==> src/rtl/neuron_mac_scheduler.sv <==
// Layer sequencer for the shared pipelined MAC array: per neuron it runs clear, feed,
// drain, reduce and a valid/ready result slot, then pulses done once per layer.
module neuron_mac_scheduler #(
    parameter int unsigned NUM_NEURONS         = 10,
    parameter int unsigned BATCH_SIZE          = 49,
    parameter int unsigned NUM_OF_ACCUMULATORS = 16,
    parameter int unsigned PIPE_DEPTH          = 2,
    parameter int unsigned IDX_WIDTH           = 6,
    parameter int unsigned SEL_WIDTH           = 4
) (
    input  logic                 clk,
    input  logic                 rst,
    input  logic                 start,
    input  logic                 abort,
    input  logic                 out_ready,
    output logic                 busy,
    output logic                 acc_clr,
    output logic                 acc_en,
    output logic [IDX_WIDTH-1:0] step_idx,
    output logic [SEL_WIDTH-1:0] neuron_sel,
    output logic                 reduce_en,
    output logic                 out_valid,
    output logic                 done
);

    localparam int unsigned DRAIN_W = (PIPE_DEPTH > 1) ? $clog2(PIPE_DEPTH) : 1;

    // Elaboration-time sanity check on the parameter set.
    if (PIPE_DEPTH < 1 || (2 ** IDX_WIDTH) < BATCH_SIZE || (2 ** SEL_WIDTH) < NUM_NEURONS ||
        NUM_OF_ACCUMULATORS == 0) begin : g_bad_params
        $error("neuron_mac_scheduler: inconsistent parameters");
    end

    typedef enum logic [2:0] {
        S_IDLE,
        S_CLEAR,
        S_FEED,
        S_DRAIN,
        S_REDUCE,
        S_OUTPUT,
        S_DONE
    } state_t;

    state_t               state_q, state_d;
    logic [IDX_WIDTH-1:0] step_q, step_d;
    logic [SEL_WIDTH-1:0] sel_q, sel_d;
    logic [DRAIN_W-1:0]   drain_q, drain_d;
    logic                 busy_q, busy_d;
    logic                 clr_q, clr_d;
    logic                 en_q, en_d;
    logic                 red_q, red_d;
    logic                 valid_q, valid_d;
    logic                 done_q, done_d;

    // Next-state and counter update; output flags are decoded from the next state so
    // every output comes straight from a flop.
    always_comb begin
        state_d = state_q;
        step_d  = step_q;
        sel_d   = sel_q;
        drain_d = drain_q;
        if (abort) begin
            state_d = S_IDLE;
            step_d  = '0;
            sel_d   = '0;
            drain_d = '0;
        end else begin
            case (state_q)
                S_IDLE: begin
                    if (start) begin
                        state_d = S_CLEAR;
                        sel_d   = '0;
                        step_d  = '0;
                    end
                end
                S_CLEAR: begin
                    state_d = S_FEED;
                    step_d  = '0;
                end
                S_FEED: begin
                    if (step_q == IDX_WIDTH'(BATCH_SIZE - 1)) begin
                        state_d = S_DRAIN;
                        drain_d = '0;
                    end else begin
                        step_d = step_q + IDX_WIDTH'(1);
                    end
                end
                S_DRAIN: begin
                    if (drain_q == DRAIN_W'(PIPE_DEPTH - 1)) begin
                        state_d = S_REDUCE;
                        drain_d = '0;
                    end else begin
                        drain_d = drain_q + DRAIN_W'(1);
                    end
                end
                S_REDUCE: state_d = S_OUTPUT;
                S_OUTPUT: begin
                    if (out_ready) begin
                        if (sel_q == SEL_WIDTH'(NUM_NEURONS - 1)) begin
                            state_d = S_DONE;
                        end else begin
                            state_d = S_CLEAR;
                            sel_d   = sel_q + SEL_WIDTH'(1);
                            step_d  = '0;
                        end
                    end
                end
                S_DONE: begin
                    state_d = S_IDLE;
                    sel_d   = '0;
                    step_d  = '0;
                end
                default: begin
                    state_d = S_IDLE;
                    step_d  = '0;
                    sel_d   = '0;
                    drain_d = '0;
                end
            endcase
        end
        busy_d  = (state_d != S_IDLE);
        clr_d   = (state_d == S_CLEAR);
        en_d    = (state_d == S_FEED);
        red_d   = (state_d == S_REDUCE);
        valid_d = (state_d == S_OUTPUT);
        done_d  = (state_d == S_DONE);
    end

    always_ff @(posedge clk or negedge rst) begin
        if (!rst) begin
            state_q <= S_IDLE;
            step_q  <= '0;
            sel_q   <= '0;
            drain_q <= '0;
            busy_q  <= 1'b0;
            clr_q   <= 1'b0;
            en_q    <= 1'b0;
            red_q   <= 1'b0;
            valid_q <= 1'b0;
            done_q  <= 1'b0;
        end else begin
            state_q <= state_d;
            step_q  <= step_d;
            sel_q   <= sel_d;
            drain_q <= drain_d;
            busy_q  <= busy_d;
            clr_q   <= clr_d;
            en_q    <= en_d;
            red_q   <= red_d;
            valid_q <= valid_d;
            done_q  <= done_d;
        end
    end

    assign busy       = busy_q;
    assign acc_clr    = clr_q;
    assign acc_en     = en_q;
    assign step_idx   = step_q;
    assign neuron_sel = sel_q;
    assign reduce_en  = red_q;
    assign out_valid  = valid_q;
    assign done       = done_q;

endmodule

==> config.mk <==
export PLATFORM = ihp-sg13g2
export DESIGN_NAME = neuron_mac_scheduler
export DESIGN_NICKNAME = d
export VERILOG_FILES = /design/src/rtl/neuron_mac_scheduler.sv
export SDC_FILE = /design/constraint.sdc
export NUM_CORES = 1
export LEC_CHECK = 0
export BUFFER_PORTS_ARGS = -buffer_cell sg13g2_buf_2
export CORE_AREA = 18 18 81 84
export CTS_CLUSTER_SIZE = 6
export DETAILED_ROUTE_END_ITERATION = 12
export DIE_AREA = 0 0 99 102
export GPL_TIMING_DRIVEN = 0
export PLACE_DENSITY = 0.91
export SYNTH_ARGS = -nofsm -noshare
export SYNTH_HDL_FRONTEND = slang
export SYNTH_SLANG_ARGS = --single-unit
export TNS_END_PERCENT = 100
==> constraint.sdc <==
create_clock -name clk -period 1.99 [get_ports clk]
set_input_delay 0.0995 -clock clk [delete_from_list [all_inputs] [get_ports clk]]
set_output_delay 0.0995 -clock clk [all_outputs]
set_load 0.02 [all_outputs]
# Word level (Yosys, flattened, before mapping)
# Index checks and enable logic that the tools add are counted.
totals:
  reg_bits: 20
  input_bits: 5
  word_cells: 64
classes:
  n_addsub: 3
  n_eq_ne: 21
  mux: 22
  n_reduce_logical: 8
ops:
  columns: ["op", "n"]
  rows:
  - ["$mux 6", 5]
  - ["$pmux 6 s4", 1]
  - ["$eq 3x3->1 const B", 6]
  - ["$mux 3", 6]
  - ["$pmux 3 s6", 1]
  - ["$mux 4", 4]
  - ["$ne 3x3->1 const B", 5]
  - ["$pmux 4 s3", 1]
  - ["$eq 3x2->1 const B", 3]
  - ["$add 6x1->6 const B", 1]
  - ["$eq 3x1->1 const B", 2]
  - ["$eq 6x6->1 const B", 1]
  - ["$ne 2x1->1 const B", 3]
  - ["$reduce_and 5->1", 1]
  - ["$reduce_or 5->1", 1]
  - ["$add 4x1->4 const B", 1]
  - ["$eq 4x4->1 const B", 1]
  - ["$reduce_and 4->1", 1]
  - ["$reduce_or 4->1", 1]
  - ["$logic_not 3->1", 1]
  - ["$mux 1", 3]
  - ["$pmux 1 s3", 1]
  - ["$reduce_bool 3->1", 1]
  - ["$reduce_and 2->1", 1]
  - ["other kinds (2)", 2]

# Depth between registers and ports, before layout
# Gate-level depths: netlist (run 1).
depth:
  word_depth: 6
  ltp_mapped: 5

# Worst setup path before layout (run 1)
# OpenSTA, ideal clock, no wires.
synth_path:
  kind: "register -> register"
  startpoint: "register step_q[0] (netlist: step_idx[0])"
  endpoint: "register clr_q (netlist: acc_clr)"
  arrival_ns: 0.940
  required_ns: 1.850
  path_slack_ns: 0.910
  stages_incl_launch_ff: 5
  period_less_slack_ns: 1.080
  cell_sequence: "dfrbpq_1 nor4_2 nand4_1 a21o_1 a221oi_1"
synth_between:
  elab_chain_len: 5
synth_lines:
  columns: ["item", "line_no", "rtl"]
  rows:
  - ["start, declared", "45", "logic [IDX_WIDTH-1:0] step_q, step_d;"]
  - ["start signal, assigned", "143", "step_q <= step_d;"]
  - ["$eq 6x6->1", "81", "if (step_q == IDX_WIDTH'(BATCH_SIZE - 1)) begin"]
  - ["$mux 3", "81", null]
  - ["$pmux 3 s6", "68", "case (state_q)"]
  - ["$mux 3", "62", "if (abort) begin"]
  - ["$eq 3x1->1", "122", "clr_d = (state_d == S_CLEAR);"]
  - ["via clr_d", "49", "logic clr_q, clr_d;"]
  - ["end signal, assigned", "147", "clr_q <= clr_d;"]
  - ["end, declared", "49", null]
# The timed path passes the listed nets, and every way through them passes these cells.
# A chain may end at the register's enable or synchronous reset.

# Final worst setup path (run 1)
layout_path:
  startpoint: "register state_q[0]"
  endpoint: "register clr_q (netlist: acc_clr)"
layout_between:
  elab_chain_len: 4
  elab_cells_between_ends: 13
  classes_between: "eq/ne (6); mux (6); reduce/logical (1)"
layout_lines:
  columns: ["item", "line_no", "rtl"]
  rows:
  - ["start, declared", "44", "state_t state_q, state_d;"]
  - ["start signal, assigned", "142", "state_q <= state_d;"]
  - ["$eq 3x3->1 (tied with other cells)", "68", null]
  - ["$pmux 3 s6 *", "68", null]
  - ["$mux 3 *", "62", null]
  - ["$eq 3x1->1 *", "122", null]
  - ["via clr_d", "49", null]
# Mark *: on every way through the listed nets, which the timed path passes. The rest lies on a longest branch.

==> out/qor.yml, run 1 <==
critical_path:
  cp-end-kind: "flop"
  cp.arrival_ns: 1.44
  r2r_slack_ns: 0.60
  worstSetupPathType: "flop to flop"
  start_kind: "flop"
  cp_max_fo: 8
  required_ns: 2.04
timing:
  grt_setup_unrepaired: "false"
  fanout_violations: 0
  worst_pin_slew_ns: 0.437
  fin_crit_sh: 0.697
  setup_slack_ns: 0.602
  fin_crit_ns: 1.39
  skew_ns: 0.00371
  max_slew_margin: 0.826
  tns_ns: 0
  maxSlewViolCount: 0
  fmax_ghz: 0.720
  setup_viol: 0
  finalHoldViolations: 0
routing:
  dr.pass1.iters: 4
  routedWlPerCell_um: 23.7
  metal3_length_um: 1620
  metal4WireLength_um: 258
  drt_iter0_markers: 127
  dr.max_layer_used: "Metal4"
  vias: 1178
  drc: 0
  metal2_length_um: 2220
  ant_nets: 0
  via_per_inst: 6.81
  routed_wl_um: 4090
logic_synthesis:
  ys_seq_area_frac: 0.449
  synth_area_mm2: 0.00218
  syn_area_per_cell_um2: 15.7
  yosysTopAreaCell: "dfrbpq_1"
  synth.top_cell.area_share: 0.449
  syn_nets: 144
  ys_seq_elements: 20
  yosysWarnings: 1
  synth_area_leaders: "dfrbpq_1 45%, nand3_1 5.8%, a221oi_1 4.7%, nand4_1 4.5%, nand2_1 4.3%"
  syn_inst: 139
  synth.distinct_cells: 29
clocking:
  holdBufCountCts: 0
  root_buffer: "buf_2"
  clk_latency_ns: 0.19
  cts_resized: 0
  clk_pin_slew_worst_paths_ns: 0.05
  cts_setup_buffers: 0
  clkSinkCount: 20
  tritoncts: "built"
  cts_max_level: 2
  cts_buffers: 5
  clockBufferDepth: 2
power_and_ir_drop:
  pwr-share-seq: 0.639
  pwr-share-comb: 0.226
  switchingPower_uw: 212
  p_per_area_mw_per_mm2: 378
  p_leak_nw: 103
  ir_drop_v: 0.00527
  sw_frac_of_total: 0.227
  internal_power_uw: 724
  clock_power_share: 0.135
outcome:
  status: "finished clean"
floorplanning:
  design.die.area_mm2: 0.0101
  die_y_um: 102
  initial_utilization: 0.544
  die_w_um: 99
  core-area_mm2: 0.00401
  taps: 0
  rows: 17
  pin_count: 21
cells_and_area:
  syn_to_final_growth_pct: 13.4
  post_route_cells_drive_above_1_share: 0.191
  stdcell_area_mm2: 0.00247
  final_cell_mix: "25 x buf_2, 20 x dfrbpq_1, 14 x nand3_1, 13 x nand2_1, 11 x inv_1"
  final_common_cell: "buf_2"
  final_cells: 173
  nNetsFinal: 180
  num_antenna_cells: 0
global_route:
  grt.total_usage: 0.0615
  overflow: 0
  grt_pass1_vias: 1157
  grt_max_degree: 9
  grt_antenna_before_repair: 0
  grt_pass1_wl_um: 6860
min_path:
  hp-class: "input pin to flop"
placement:
  pre_cts_ws_ns: 0.615
  dp_cells: 168
  io_buffers: 20
  dp_hpwl_um: 3260
  dpl-instance-area_mm2: 0.00243
  gp_congestion: 0.502
flow_run:
  drv_cap: 0
-- cell usage after synthesis, drive strengths merged --
cell	n
xnor2	2
and3	2
or2	1
buf	4
nor2b	8
nor3	2
nand2b	5
nand4	9
a21oi	5
o21ai	6
a21o	6
nand3b	2
a221oi	7
nor2	6
dfrbpq	20
nand2	13
a22oi	5
or4	1
and4	2
or3	1
nand3	14
and2	3
inv	11
nor4	4
-- critical path, stage by stage (launching register included) --
cell and delay [ns]:
dfrbpq_1 0.24, buf_8 0.10, buf_1 0.14, nand3b_1 0.22
nor2_2 0.22, nand2_1 0.18, a221oi_1 0.16
-- logic make-up (layout without fill, tap and decap cells) --
kind of cell / after synthesis / after routing / share of synthesized area
simple gates: 73 / 73 / 0.323
compound gates: 29 / 29 / 0.152
flops: 20 / 20 / 0.449
buf+inv: 15 / 49 / 0.0623
xor+xnor: 2 / 2 / 0.0133
-- stage by stage --
stage          total power [mW]  hold slack [ns]   util
6_report                  0.936            0.135  0.617
2_1_floorplan             0.752            0.197      -
5_1_grt                   0.975            0.119  0.617
4_1_cts                   0.939            0.123  0.617
3_3_place_gp              0.801            0.291  0.590
3_5_place_dp              0.815            0.306  0.606
-- registers in the layout, indices dropped and copies added, names as in the netlist --
name,count
acc_clr,1
acc_en,1
busy,1
done,1
drain_q,1
neuron_sel,4
out_valid,1
reduce_en,1
state_q,3
step_idx,6
-- cell type report --
cell class	instances	area, µm²
inverters	11	59.9
fillers	236	1530
clock buffers	5	45.4
repair buffers	29	247
multi-input cells	104	1070
plain buffers	4	76.2
flip-flops and latches	20	980
-- path summary, 6_finish.rpt --
kind,start,depth (start not counted),to
min in group asynchronous,rst,2,state_q[0]
max in group asynchronous,rst,3,step_idx[4]
setup reg to reg,state_q[0],6,acc_clr
setup / recovery,state_q[0],6,acc_clr
hold / removal,abort,3,drain_q
hold reg to reg,drain_q,2,drain_q
-- power by group through the flow --
stage / registers (mW) / logic [mW] / clock network [mW]
floorplan: 0.621 / 0.131 / 0
finish: 0.598 / 0.212 / 0.127
detailed placement: 0.607 / 0.209 / 0
global placement: 0.608 / 0.192 / 0
CTS: 0.598 / 0.210 / 0.132
global route: 0.598 / 0.231 / 0.146
-- metal layers --
layer   up-vias  global-route usage
Metal4        0                   0
Metal1      592                   -
Metal5        -                   0
Metal3       54              0.0821
Metal2      532               0.173
Note: power is estimated with default switching activity, not from simulation.
==> run 2, diff against run 1 <==
--- a/config.mk
+++ b/config.mk
@@ -5,13 +5,13 @@
 export SDC_FILE = /design/constraint.sdc
 export NUM_CORES = 1
 export LEC_CHECK = 0
+export ABC_AREA = 1
 export BUFFER_PORTS_ARGS = -buffer_cell sg13g2_buf_2
-export CORE_AREA = 18 18 81 84
+export CORE_UTILIZATION = 50
 export CTS_CLUSTER_SIZE = 6
 export DETAILED_ROUTE_END_ITERATION = 12
-export DIE_AREA = 0 0 99 102
 export GPL_TIMING_DRIVEN = 0
-export PLACE_DENSITY = 0.91
+export PLACE_DENSITY = 0.87
 export SYNTH_ARGS = -nofsm -noshare
 export SYNTH_HDL_FRONTEND = slang
 export SYNTH_SLANG_ARGS = --single-unit
==> constraint.sdc (replaced) <==
create_clock -name clk -period 1.2 [get_ports clk]
set_input_delay 0.06 -clock clk [delete_from_list [all_inputs] [get_ports clk]]
set_output_delay 0.06 -clock clk [all_outputs]
set_load 0.02 [all_outputs]
==> run 2 against run 1 <==
Sequential power rose by 56%. Global-route usage fell by 0.73 points. Critical path depth up 2. Power rose by 36%. Highest routed layer unchanged. Area after synthesis decreased by 4.5%. Register-to-register slack worse by 0.46 ns. Largest cell class unchanged. Worst setup slack worse by 0.49 ns.
==> out/qor.yml, run 2 <==
outcome:
  status: "finished clean"
cells_and_area:
  num_antenna_cells: 0
  multi_input_area_um2: 982
  final_common_cell: "buf_2"
  final-seq-area_um2: 980
  fin_util: 0.613
  final_cell_mix: "26 x buf_2, 25 x nand2_1, 20 x dfrbpq_1, 16 x nand3_1"
  syn_to_final_growth_pct: 13.5
  post_route_cells_drive_above_1_share: 0.320
  num-fill-cells: 213
  largest_reg_flops: 6
  nNetsFinal: 179
global_route:
  grt_pass1_wl_um: 5640
  use_metal4: 0
  use_metal2: 0.159
  grt_pass1_vias: 923
  grt_max_degree: 9
  grtUsagemetal3: 0.0698
  grt_antenna_before_repair: 0
  overflow: 0
  top_usage_layer: "Metal2"
  grt.total_usage: 0.0543
clocking:
  cts_max_level: 2
  clk_latency_ns: 0.19
  cts_buffers: 5
  clockBufferDepth: 2
  root_buffer: "buf_2"
  clk_pin_slew_worst_paths_ns: 0.06
  clkSinkCount: 20
  tritoncts: "built"
routing:
  vias: 978
  drc: 0
  routed_wl_um: 3490
  via_per_inst: 5.69
  drt_iter0_markers: 78
  dr.pass1.iters: 4
  routedWlPerCell_um: 20.3
  ant_nets: 0
floorplanning:
  taps: 0
  rows: 16
  initial_utilization: 0.540
  design.die.area_mm2: 0.00991
  die_w_um: 99.6
  die_y_um: 99.6
  pin_count: 21
  core-area_mm2: 0.00386
logic_synthesis:
  synth_comb_area_leader: "simple AND/OR/NAND/NOR gates"
  synth_compound_area_frac: 0.0418
  synth.distinct_cells: 24
  synthTopCellsByCount: "25 x nand2_1, 20 x dfrbpq_1, 16 x nand3_1, 14 x inv_1, 14 x nand2_2"
  ys_seq_elements: 20
  synth_area_leaders: "dfrbpq_1 47%, nand2_1 8.7%, nand2_2 7.3%, nand3_1 7.0%, inv_1 3.7%"
  syn_nets: 146
  yosysTopAreaCell: "dfrbpq_1"
  post-synth-top-count-cell: "nand2_1"
  synth.top_cell.area_share: 0.470
  synth-simple-area-share: 0.401
  yosysWarnings: 1
  syn_inst: 141
  ys_seq_area_frac: 0.470
  synth_area_mm2: 0.00208
  syn_area_per_cell_um2: 14.8
  synthMuxAreaShare: 0
  ys_dominant_reg_cell: "dfrbpq_1"
  yosys.area_share.xor_xnor: 0.0279
critical_path:
  cp-end-kind: "flop"
  path_depth: 8
  crit_path_top_delay_cell: "dlygate4sd3_1"
  crit_family: "buffers and inverters"
  path_buf_inv: 6
  critical_path.max_stage_delay_ns: 0.36
  worstSetupPathType: "input pin to flop"
  cp.arrival_ns: 1.16
  cp_cell_sequence: "dlygate4sd3_1 > buf_2 > inv_2 > buf_2 > buf_1 > buf_1 > nand3_1 > nand2_1"
  reg2regPathDepth: 7
  required_ns: 1.27
  cp_max_fo: 8
  start_kind: "input pin"
power_and_ir_drop:
  clock_power_share: 0.166
  p_leak_nw: 104
  power_mw: 1.28
  pwr-share-seq: 0.732
  ir_drop_v: 0.00332
  p_per_area_mw_per_mm2: 539
  switchingPower_uw: 224
  pwr-share-comb: 0.102
  sw_frac_of_total: 0.176
  internal_power_mw: 1.05
timing:
  fin_crit_ns: 1.09
  worst_pin_slew_ns: 0.248
  skew_ns: 0.00359
  setup_slack_ns: 0.110
  finalHoldViolations: 0
  max_slew_margin: 0.901
  setup_viol: 0
  grt_setup_unrepaired: "false"
  fin_crit_sh: 0.908
  fanout_violations: 0
  tns_ns: 0
  fmax_ghz: 0.917
  maxSlewViolCount: 0
min_path:
  hp-class: "input pin to asynchronous set/reset pin"
placement:
  io_buffers: 20
  gp_congestion: 0.450
  pre_cts_ws_ns: 0.166
  dp_hpwl_um: 2800
flow_run:
  drv_cap: 0
run 2: cell count changes after synthesis, moves of 4 or more:
| cell | delta |
|---|---|
| nor2_2 | +4 |
| a21o_1 | -5 |
| nand2_2 | +14 |
| a221oi_1 | -7 |
| nand4_1 | -5 |
| a22oi_1 | -5 |
| nand2_1 | +12 |
| nand2b_1 | -5 |
run 2: final cells by class:
type	count	share of cell area
sequential	20	0.414
buffer	1	0.00307
inverter	18	0.0491
clock buffer	5	0.0192
multi-input combinational	102	0.415
timing repair buffer	26	0.0997
run 2: repair_timing:
action	CTS	global route
hold buffers	1	0
endpoints found under the setup margin	0	3
setup buffers	0	0
endpoints found under the hold margin	1	0
resized for setup	0	1
run 2: power by group through the flow:
stage / clock network, mW / registers, mW / logic (mW)
finish: 0.211 / 0.934 / 0.130
global route: 0.253 / 0.932 / 0.146
global placement: 0 / 0.947 / 0.120
detailed placement: 0 / 0.948 / 0.128
floorplan: 0 / 0.956 / 0.0757
CTS: 0.219 / 0.933 / 0.130
run 2: path summary, 6_finish.rpt:
path | startpoint | end | slack [ns]
max | abort | step_idx[4] | 0.11
min in group clk | out_ready | neuron_sel[1] | 0.22
max in group asynchronous | rst | step_idx[2] | 0.86
min reg2reg | step_idx[5] | step_idx[5] | 0.33
max reg2reg | state_q[2] | step_idx[4] | 0.14
min | rst | neuron_sel[2] | 0.19
run 2: per-layer routing:
| metal | routed length, µm | share of wire | vias to the layer above |
|---|---|---|---|
| Metal1 | - | - | 532 |
| Metal2 | 2050 | 0.59 | 423 |
| Metal3 | 1320 | 0.38 | 23 |
| Metal4 | 124 | 0.035 | 0 |
| Metal5 | 0 | 0 | - |
run 2: cells by family (layout without fill, tap and decap cells):
group	count (synthesis)	count (layout)
and+or+nand+nor	90	90
xor gates and xnor gates	4	4
DFF	20	20
buffers and inverters	19	50
AOI/OAI and AO/OA	8	8
run 2: per-stage QoR:
step | instance area (µm²) | hold slack [ns] | cells
final | 2370 | 0.192 | 172
after global routing | 2370 | 0.177 | 172
after CTS | 2360 | 0.185 | 172
after detailed placement | 2300 | 0.194 | 166
after global placement | 2270 | 0.190 | 161
after floorplan | 2080 | 0.116 | 141
==> run 3, diff against run 2 <==
--- a/config.mk
+++ b/config.mk
@@ -5,13 +5,12 @@
 export SDC_FILE = /design/constraint.sdc
 export NUM_CORES = 1
 export LEC_CHECK = 0
-export ABC_AREA = 1
 export BUFFER_PORTS_ARGS = -buffer_cell sg13g2_buf_2
-export CORE_UTILIZATION = 50
+export CORE_UTILIZATION = 51
 export CTS_CLUSTER_SIZE = 6
 export DETAILED_ROUTE_END_ITERATION = 12
 export GPL_TIMING_DRIVEN = 0
-export PLACE_DENSITY = 0.87
+export PLACE_DENSITY = 0.88
 export SYNTH_ARGS = -nofsm -noshare
 export SYNTH_HDL_FRONTEND = slang
 export SYNTH_SLANG_ARGS = --single-unit
==> run 3 against run 2 <==
Largest cell class unchanged. Global-route usage rose by 1.2 points. Clock-buffer cell count is the same. Routed wire length increased by 40%. Clock skew increased by 0.0036 ns. Worst setup slack lost 0.089 ns. Power is 29% higher. Sequential power is 6.4% higher. Non-clock buffer count rose by 23.
==> out/qor.yml, run 3 (synthesis gave the netlist of run 1 again) <==
outcome:
  status: "finished clean"
power_and_ir_drop:
  clock_power_share: 0.134
  pwr-share-seq: 0.603
  internal_power_mw: 1.24
  pwr-share-comb: 0.263
  ir_drop_v: 0.00431
  switchingPower_uw: 405
  sw_frac_of_total: 0.246
  p_per_area_mw_per_mm2: 618
  p_leak_nw: 96.0
  power_mw: 1.65
timing:
  maxSlewViolCount: 0
  finalHoldViolations: 0
  fanout_violations: 0
  tns_ns: 0
  fmax_ghz: 0.848
  skew_ns: 0.00724
  grt_setup_unrepaired: "true"
  setup_slack_ns: 0.0205
  fin_crit_sh: 0.983
  worst_pin_slew_ns: 0.254
  setup_viol: 0
  max_slew_margin: 0.899
  fin_crit_ns: 1.18
floorplanning:
  rows: 16
  pin_count: 21
  die_w_um: 100
  die_y_um: 100
  core-area_mm2: 0.00392
  initial_utilization: 0.557
  taps: 0
  design.die.area_mm2: 0.0101
routing:
  routed_wl_um: 4880
  dr.pass1.iters: 4
  routedWlPerCell_um: 25.7
  via_per_inst: 6.98
  ant_nets: 0
  drt_iter0_markers: 137
  vias: 1326
  drc: 0
cells_and_area:
  nNetsFinal: 197
  final_common_cell: "buf_2"
  syn_to_final_growth_pct: 22.2
  largest_reg_flops: 6
  stdcell_area_mm2: 0.00267
  post_route_cells_drive_above_1_share: 0.253
  final_cell_mix: "30 x buf_2, 19 x dfrbpq_1, 19 x buf_1, 14 x nand3_1, 11 x inv_1"
  num_antenna_cells: 0
clocking:
  clkSinkCount: 20
  clockBufferDepth: 2
  clk_latency_ns: 0.19
  tritoncts: "built"
  cts_buffers: 5
  holdBufCountCts: 0
  root_buffer: "buf_2"
  clk_pin_slew_worst_paths_ns: 0.06
  cts_max_level: 2
critical_path:
  critPathCapture: "step_idx[0]"
  start_kind: "flop"
  cp.arrival_ns: 1.25
  reg2reg_from: "state_q[1]"
  cp-end-kind: "flop"
  worstSetupPathType: "flop to flop"
  r2r_slack_ns: 0.02
  reg2regPathDepth: 8
  required_ns: 1.27
  cp_max_fo: 8
  r2r-end: "step_idx[0]"
  startpoint: "state_q[1]"
global_route:
  grt_pass1_wl_um: 7220
  grt.total_usage: 0.0665
  grt_pass1_vias: 1202
  grt_max_degree: 9
  overflow: 0
  grt_antenna_before_repair: 0
placement:
  pre_cts_ws_ns: -0.109
  dpl-instance-area_mm2: 0.00243
  io_buffers: 20
  dp_hpwl_um: 3210
  gp_congestion: 0.470
flow_run:
  drv_cap: 0
min_path:
  hp-class: "input pin to flop"
run 3: layer usage:
metal / routed length (µm) / part of all wire / global-route usage / vias to the layer above
Metal2: 2590 / 0.53 / 0.185 / 600
Metal1: - / - / - / 629
Metal5: 0 / 0 / 0 / -
Metal3: 1830 / 0.37 / 0.0889 / 97
Metal4: 463 / 0.095 / 0.00495 / 0
run 3: area by class of cell:
class,count,area [µm²]
multi-input cells,104,1100
repair buffers,46,403
plain buffers,4,76.2
inverters,11,59.9
flip-flops and latches,20,982
fillers,181,1250
clock buffers,5,45.4
run 3: worst max-delay path, stage by stage (launching register included):
cell      delay [ns]
dfrbpq_1        0.19
buf_4           0.08
buf_2           0.12
nor2_1          0.14
nor2b_1         0.15
a221oi_1        0.06
buf_2           0.13
buf_1           0.08
o21ai_1         0.08
run 3: what timing repair did:
action                                  CTS  global route
hold endpoints to repair                  0             0
endpoints found under the setup margin   11            14
gates cloned                              0             0
gates resized for setup                   1            12
setup buffers                             5            12
pin swaps                                 4            12
run 3: worst min path at each step:
stage          startpoint             to  slack, ns  depth (start not counted)
5_1_grt         out_ready  neuron_sel[0]       0.08                          3
3_3_place_gp    out_ready  neuron_sel[0]       0.29                          3
6_report        out_ready  neuron_sel[0]       0.10                          3
4_1_cts         out_ready  neuron_sel[0]       0.09                          3
2_1_floorplan         rst        acc_clr       0.16                          0
3_5_place_dp        abort        drain_q       0.30                          3
run 3: power groups by stage:
stage	combinational (mW)	clock (mW)	sequential [mW]
finish	0.433	0.220	0.994
global route	0.466	0.254	0.993
CTS	0.356	0.226	0.991
detailed placement	0.344	0	1.01
global placement	0.322	0	1.01
floorplan	0.217	0	1.03
run 3: stage by stage:
stage               std cells   util  hold WS (ns)
detailed placement        168  0.620         0.299
CTS                       178  0.646        0.0929
global route              190  0.681        0.0810
global placement          159  0.603         0.289
floorplan                 139      -         0.157
finish                    190  0.681         0.101
